--- src/rtl/seq_divider_32.sv ---
// Sequential radix-2 restoring divider for the RV32M DIV/DIVU/REM/REMU path.
// One quotient bit per CALC cycle; signs are stripped on accept and restored in FIX.
module seq_divider_32 #(
  parameter int WIDTH = 32
) (
  input  logic             clk,
  input  logic             rst,
  input  logic [WIDTH-1:0] dividend_i,
  input  logic [WIDTH-1:0] divisor_i,
  input  logic             signed_i,
  input  logic             in_valid_i,
  output logic             in_ready_o,
  output logic [WIDTH-1:0] quotient_o,
  output logic [WIDTH-1:0] remainder_o,
  output logic             out_valid_o,
  input  logic             out_ready_i
);

  localparam int CNT_W = $clog2(WIDTH + 1);

  typedef enum logic [1:0] {
    IDLE = 2'd0,
    CALC = 2'd1,
    FIX  = 2'd2,
    DONE = 2'd3
  } state_e;

  // Handshake: a transfer happens on a rising edge where valid and ready are
  // both high; valid never depends on ready, and the producer holds its data
  // stable while valid is high and ready is low.

  state_e           state_q;
  logic [WIDTH:0]   rem_q;
  logic [WIDTH-1:0] quo_q;
  logic [WIDTH-1:0] dvsr_q;
  logic [CNT_W-1:0] cnt_q;
  logic             neg_q_q;
  logic             neg_r_q;
  logic [WIDTH-1:0] quotient_q;
  logic [WIDTH-1:0] remainder_q;

  logic             accept;
  logic             div_zero;
  logic             sgn_ovf;
  logic [WIDTH-1:0] dividend_abs;
  logic [WIDTH-1:0] divisor_abs;
  logic [WIDTH:0]   rem_shift;
  logic [WIDTH:0]   rem_diff;
  logic             rem_ge;
  logic [WIDTH:0]   rem_d;
  logic [WIDTH-1:0] quo_d;
  logic [WIDTH-1:0] rem_low;
  logic             unused_rem_msb;

  assign accept   = in_valid_i && (state_q == IDLE);
  assign div_zero = (divisor_i == '0);
  assign sgn_ovf  = signed_i && (dividend_i == {1'b1, {(WIDTH-1){1'b0}}})
                             && (divisor_i == {WIDTH{1'b1}});

  assign dividend_abs = (signed_i && dividend_i[WIDTH-1]) ? -dividend_i : dividend_i;
  assign divisor_abs  = (signed_i && divisor_i[WIDTH-1])  ? -divisor_i  : divisor_i;

  // The partial remainder is always below the divisor, so its top bit only
  // matters transiently inside the shifted value, never in the stored one.
  assign rem_shift = {rem_q[WIDTH-1:0], quo_q[WIDTH-1]};
  assign rem_ge    = (rem_shift >= {1'b0, dvsr_q});
  assign rem_diff  = rem_shift - {1'b0, dvsr_q};
  assign rem_d     = rem_ge ? rem_diff : rem_shift;
  assign quo_d     = {quo_q[WIDTH-2:0], rem_ge};
  assign rem_low   = rem_q[WIDTH-1:0];
  assign unused_rem_msb = rem_q[WIDTH];

  always_ff @(posedge clk or posedge rst) begin
    if (rst) begin
      state_q     <= IDLE;
      rem_q       <= '0;
      quo_q       <= '0;
      dvsr_q      <= '0;
      cnt_q       <= '0;
      neg_q_q     <= 1'b0;
      neg_r_q     <= 1'b0;
      quotient_q  <= '0;
      remainder_q <= '0;
    end else begin
      case (state_q)
        IDLE: begin
          if (accept) begin
            if (div_zero) begin
              quotient_q  <= {WIDTH{1'b1}};
              remainder_q <= dividend_i;
              state_q     <= DONE;
            end else if (sgn_ovf) begin
              quotient_q  <= {1'b1, {(WIDTH-1){1'b0}}};
              remainder_q <= '0;
              state_q     <= DONE;
            end else begin
              rem_q   <= '0;
              quo_q   <= dividend_abs;
              dvsr_q  <= divisor_abs;
              cnt_q   <= CNT_W'(WIDTH);
              neg_q_q <= signed_i && (dividend_i[WIDTH-1] ^ divisor_i[WIDTH-1]);
              neg_r_q <= signed_i && dividend_i[WIDTH-1];
              state_q <= CALC;
            end
          end
        end
        CALC: begin
          rem_q <= rem_d;
          quo_q <= quo_d;
          cnt_q <= cnt_q - CNT_W'(1);
          if (cnt_q == CNT_W'(1)) begin
            state_q <= FIX;
          end
        end
        FIX: begin
          quotient_q  <= neg_q_q ? -quo_q : quo_q;
          remainder_q <= neg_r_q ? -rem_low : rem_low;
          state_q     <= DONE;
        end
        DONE: begin
          if (out_ready_i) begin
            state_q <= IDLE;
          end
        end
        default: state_q <= IDLE;
      endcase
    end
  end

  assign in_ready_o  = (state_q == IDLE);
  assign out_valid_o = (state_q == DONE);
  assign quotient_o  = quotient_q;
  assign remainder_o = remainder_q;

endmodule

--- config.mk ---
export PLATFORM = asap7
export DESIGN_NAME = seq_divider_32
export DESIGN_NICKNAME = d
export VERILOG_FILES = /design/src/rtl/seq_divider_32.sv
export SDC_FILE = /design/constraint.sdc
export NUM_CORES = 1
export LEC_CHECK = 0
export BUFFER_PORTS_ARGS = -buffer_cell BUFx4_ASAP7_75t_R
export CAP_MARGIN = 15
export CORE_MARGIN = 1.2
export CORE_UTILIZATION = 42
export CORNER = BC
export DETAILED_ROUTE_END_ITERATION = 6
export GPL_TIMING_DRIVEN = 0
export PLACE_DENSITY_LB_ADDON = 0.3
export SKIP_CTS_REPAIR_TIMING = 1
export SLEW_MARGIN = 20
export SYNTH_ARGS = -nofsm -noshare
export SYNTH_HDL_FRONTEND = slang
export SYNTH_SLANG_ARGS = --single-unit
--- constraint.sdc ---
# times in ps, capacitances in fF
create_clock -name clk -period 420 [get_ports clk]
set_clock_uncertainty 15 [all_clocks]
set_input_delay 21 -clock clk [delete_from_list [all_inputs] [get_ports clk]]
set_output_delay 21 -clock clk [all_outputs]
set_load 1 [all_outputs]
### Word level (Yosys, flattened, before mapping)

Cells that the tools add are included.

| storage, ports and cells | value |
|---|---|
| flip-flop bits (word level) | 170 |
| input port bits | 69 |
| word-level logic and storage cells | 76 |
| output and inout port bits | 66 |

| cells by class | value |
|---|---|
| multiplexer cells | 31 |
| reduce and logical (&&, ||, !) cells | 14 |
| eq/ne operators | 12 |
| bitwise operators | 3 |
| $add $sub $neg | 6 |
| order comparisons | 1 |

Operators with widths:

| cell | count |
|---|---|
| two-way mux 32 bit | 17 |
| case mux 32 bit (2 select lines) | 4 |
| negator 32 bit | 4 |
| equality test 32 bit (second input constant) | 2 |
| greater-or-equal comparator 33 x 32 -> 1 bit | 1 |
| logical NOT 32 bit | 1 |
| subtractor 32 bit | 1 |
| two-way mux 6 bit | 3 |
| case mux 6 bit (2 select lines) | 1 |
| two-way mux 2 bit | 5 |
| case mux 2 bit (4 select lines) | 1 |
| AND reduction 4 bit | 2 |
| equality test 6 x 1 -> 1 bit (second input constant) | 1 |
| logical AND 1 bit | 6 |
| inequality test 2 bit (second input constant) | 3 |
| AND reduction 3 bit | 2 |
| subtractor 6 x 1 -> 6 bit (second input constant) | 1 |
| equality test 2 bit (second input constant) | 2 |
| inequality test 2 x 1 -> 1 bit (second input constant) | 2 |
| nonzero test 2 bit | 2 |
| inequality test 3 x 1 -> 1 bit (second input constant) | 1 |
| equality test 2 x 1 -> 1 bit (second input constant) | 1 |
| logical NOT 2 bit | 1 |
| inverter 1 bit | 2 |
| bitwise XOR 1 bit | 1 |

### Longest topological paths before layout

| logic depth | value |
|---|---|
| depth after elaboration | 7 |
| gate-level depth with buffers | 12 |

### Least setup slack after synthesis

Ideal clock, no wire load.

| path | value |
|---|---|
| path type | flip-flop to flip-flop |
| start | register quo_q[0] |
| end | register quotient_q[30] (netlist: quotient_o[30]) |
| setup time | 15.0 ps |
| path slack | 95.0 ps |
| arrival time | 295.0 ps |
| buffers on the path | 1 |
| stages on the path, launching flop included | 11 |
| clock period less this slack | 325.0 ps |
| data required time | 390.0 ps |
| cells stage by stage | DFFASRHQNx1 BUFx2 AND4x1 AND5x1 AND4x1 AND4x1 AND5x1 OR2x2 XNOR2x2 OA211x2 AOI21x1 |

| on the way | value |
|---|---|
| word-level cells in the longest chain between the ends | 3 |

Ends and longest elaborated chain:

| item | RTL line | text |
|---|---|---|
| from (decl) | 34 | `logic [WIDTH-1:0] quo_q;` |
| from (signal assigned) | 98 | `quo_q <= dividend_abs;` |
| from (signal assigned) | 109 | `quo_q <= quo_d;` |
| negator 32 bit | 116 | `quotient_q <= neg_q_q ? -quo_q : quo_q;` |
| two-way mux 32 bit | 116 |  |
| case mux 32 bit (2 select lines) | 85 | `case (state_q)` |
| to (signal assigned) | 89 | `quotient_q <= {WIDTH{1'b1}};` |
| to (signal assigned) | 93 | `quotient_q <= {1'b1, {(WIDTH-1){1'b0}}};` |
| to (signal assigned) | 116 |  |
| to (decl) | 39 | `logic [WIDTH-1:0] quotient_q;` |

Every way passes these cells.
A chain may end at the register's enable or synchronous reset.

### Worst setup path after layout

Ends and elaborated chain as after synthesis.

==> impl_metrics.yaml <==
flow_run:
  cap_violations: 0
detailed_routing:
  drt_iter0_drc: 358
  drt-total-wl_um: 5520
  via_count: 16700
  vias_per_cell: 7.71
  wl_per_cell_um: 2.55
  postRouteAntennaNets: 0
  drc: 0
  route.m3.wl_um: 2900
  m2Wirelength_um: 1920
  wl_m4_um: 581
  top_layer: "M5"
  dr.pass1.iters: 7
critical_path:
  r2r_start: "quo_q[0]"
  cpPeakStageDelay_ps: 42
  r2r-end: "quotient_o[30]"
  cp_top_family: "simple AND/OR/NAND/NOR gates"
  r2r_slack_ps: 59
  cp_common_cell: "AND4x1"
  startpoint_type: "flop"
  crit_type: "flop to flop"
  path_buf_inv: 1
  critPathMaxFanout: 8
  critPathCaptureType: "flop"
  rr_worst_depth: 10
  worstPathRequired_ps: 451
  crit_slowest_cell: "AND5x1"
  path_cells: "BUFx2 -> AND4x1 -> AND5x1 -> AND4x1 -> AND4x1 -> AND5x1 -> OR2x2 -> XNOR2x2 -> OA211x2 -> AOI21x1"
  worstPathArrival_ps: 391
clock_network:
  clock_latency_ps: 64
  numCtsBuffers: 17
  cts_num_sinks: 170
  clkTransAtPathRegs_ps: 12
  root_buffer: "BUFx8"
  cts_buffer_depth: 2
  cts.htree.levels: 4
  cts_tree: "built"
yosys:
  synth_warnings: 1
  syn_avg_cell_area_um2: 0.136
  synthesis.area_um2: 205
  synthDistinctLibCells: 46
  ys_async_sr_fraction: 1.00
  yosysSeqAreaShare: 0.314
  ys.flop_type: "DFFASRHQNx1"
  postSynthCellCount: 1511
  ys_seq_elements: 170
floorplan:
  die_w_um: 24.5
  io_pins: 135
  fp-row-count: 81
  core_region_area_um2: 482
  die_area_um2: 600
  die_h_um: 24.5
  start_util: 0.426
grt:
  grt_pass1_vias: 14100
  grt_pass1_wl_um: 7900
  overflow: 0
  track_usage: 0.107
  grt_max_degree: 49
placed_design:
  gp_congestion: 0.623
  hpwl_um: 4400
  numPortBuffers: 134
worst_hold_path:
  holdPathStages: 6
  hold_class: "input pin to flop"
  holdCritStartpoint: "divisor_i[9]"
  hold_end: "dvsr_q[9]"
timing:
  relSlewSlack: 0.604
  grt_setup_unrepaired: "no"
  hold_viol: 0
  tightest_slew_ps: 127
  min_period_ps: 361
  slew_violations: 0
  max_freq_mhz: 2770
  min_period_over_period: 0.859
  finalSetupViolations: 0
power:
  power.density_mw_per_mm2: 24600
  p_total_mw: 6.17
  vdd_drop_max_uv: 11400
  power.leakage_nw: 146
final_layout:
  final_common_cell: "BUFx2"
  areaGrowthSynthToFinish_pct: 22.3
  layout.nets: 2062
  fill_cells: 2478
  finish.utilization: 0.521
  layout_common_cells: "235 x BUFx2, 170 x DFFASRHQNx1, 170 x TIEHIx1, 169 x INVx1, 162 x XNOR2x2"
  antennaDiodeCount: 0
  final_layout_size_suffix_gt1_frac: 0.491
status:
  status: "completed"
==> layer usage <==
layer / global-route usage / vias up
M7: 0 / -
M3: 0.233 / 1158
M2: 0.238 / 9268
M6: 0 / 0
M5: 0.0210 / 0
M4: 0.0235 / 129
M1: - / 6159
==> sequential cells by signal, indices dropped and copies added, names as in the netlist <==
register     cells
state_q          2
neg_r_q          1
quotient_o      32
neg_q_q          1
cnt_q            6
dvsr_q          32
rem_q           32
quo_q           32
remainder_o     32
==> through the flow <==
stage / area, um2 / std cells / hold WS, ps / TNS (ps) / worst slack (ps)
CTS: 239 / 2011 / -48.2 / 0 / 62.1
floorplan: 213 / 1680 / 1.26 / 0 / 64.2
global route: 251 / 2167 / -0.0199 / 0 / 55.3
detailed placement: 232 / 1979 / 21.2 / 0 / 69.3
finish: 251 / 2167 / 0.855 / 0 / 59.3
global placement: 231 / 1976 / 20.7 / -6012 / -53.4
==> power by group <==
group | switching (mW) | internal, mW | total, mW | leakage (nW)
combinational | 1.85 | 2.26 | 4.11 | 120
sequential | 0.304 | 1.05 | 1.36 | 19.7
clock | 0.300 | 0.404 | 0.704 | 6.65
==> Yosys cell counts (19+ instances only) <==
| cell type | number | share of area |
|---|---|---|
| OA222x2 | 29 | 0.025 |
| XNOR2x2 | 162 | 0.13 |
| BUFx2 | 79 | 0.028 |
| NOR2x1 | 23 | 0.0098 |
| NAND2x1 | 48 | 0.020 |
| AO32x1 | 30 | 0.017 |
| OR2x2 | 52 | 0.022 |
| AO21x1 | 83 | 0.035 |
| DFFASRHQNx1 | 170 | 0.31 |
| OA211x2 | 50 | 0.028 |
| XOR2x2 | 22 | 0.017 |
| AND3x1 | 56 | 0.024 |
| AO221x1 | 37 | 0.026 |
| AOI21x1 | 47 | 0.027 |
| OR3x1 | 55 | 0.023 |
| AND2x2 | 88 | 0.038 |
| OAI21x1 | 31 | 0.018 |
| AND4x1 | 32 | 0.016 |
| OR4x1 | 19 | 0.0095 |
| INVx1 | 170 | 0.036 |
| OA21x2 | 121 | 0.060 |
==> worst register-to-register path: stages (launching register included) <==
cell,delay [ps]
DFFASRHQNx1,39
BUFx2,24
AND4x1,39
AND5x1,43
AND4x1,40
AND4x1,35
AND5x1,36
OR2x2,18
XNOR2x2,24
OA211x2,23
AOI21x1,9
==> worst max-delay path by stage <==
| stage | to | start | cells past startpoint | slack (ps) |
|---|---|---|---|---|
| 2_1_floorplan | cnt_q[0] | rst | 1 | 64 |
| 3_3_place_gp | dvsr_q[24] | rst | 2 | -53 |
| 3_5_place_dp | quotient_o[30] | quo_q[0] | 10 | 69 |
| 4_1_cts | quotient_o[30] | quo_q[1] | 9 | 62 |
| 5_1_grt | quotient_o[30] | quo_q[1] | 9 | 55 |
| 6_report | quotient_o[30] | quo_q[0] | 10 | 59 |
==> layout make-up <==
class	count	area (um2)	area share
clock inverters	14	1.98	0.00791
flip-flops and latches	170	64.4	0.257
plain buffers	93	7.39	0.0295
inverters	171	7.52	0.0300
well taps	162	4.72	0.0188
repair buffers	293	26.0	0.104
multi-input cells	1076	126	0.501
tie cells	170	7.44	0.0296
clock buffers	18	5.54	0.0221
==> cells by family (layout without fill, tap and decap cells) <==
group | Yosys count | after routing | synth area share
XOR/XNOR | 184 | 184 | 0.144
AO/OA/AOI/OAI | 471 | 471 | 0.275
adder cells (fa/ha/maj) | 16 | 16 | 0.0106
AND/OR/NAND/NOR | 405 | 405 | 0.183
other | 1 | 170 | 0.000213
buffers and inverters | 264 | 589 | 0.0726
flip-flops | 170 | 170 | 0.314
Power figures use the tool's default switching activity.
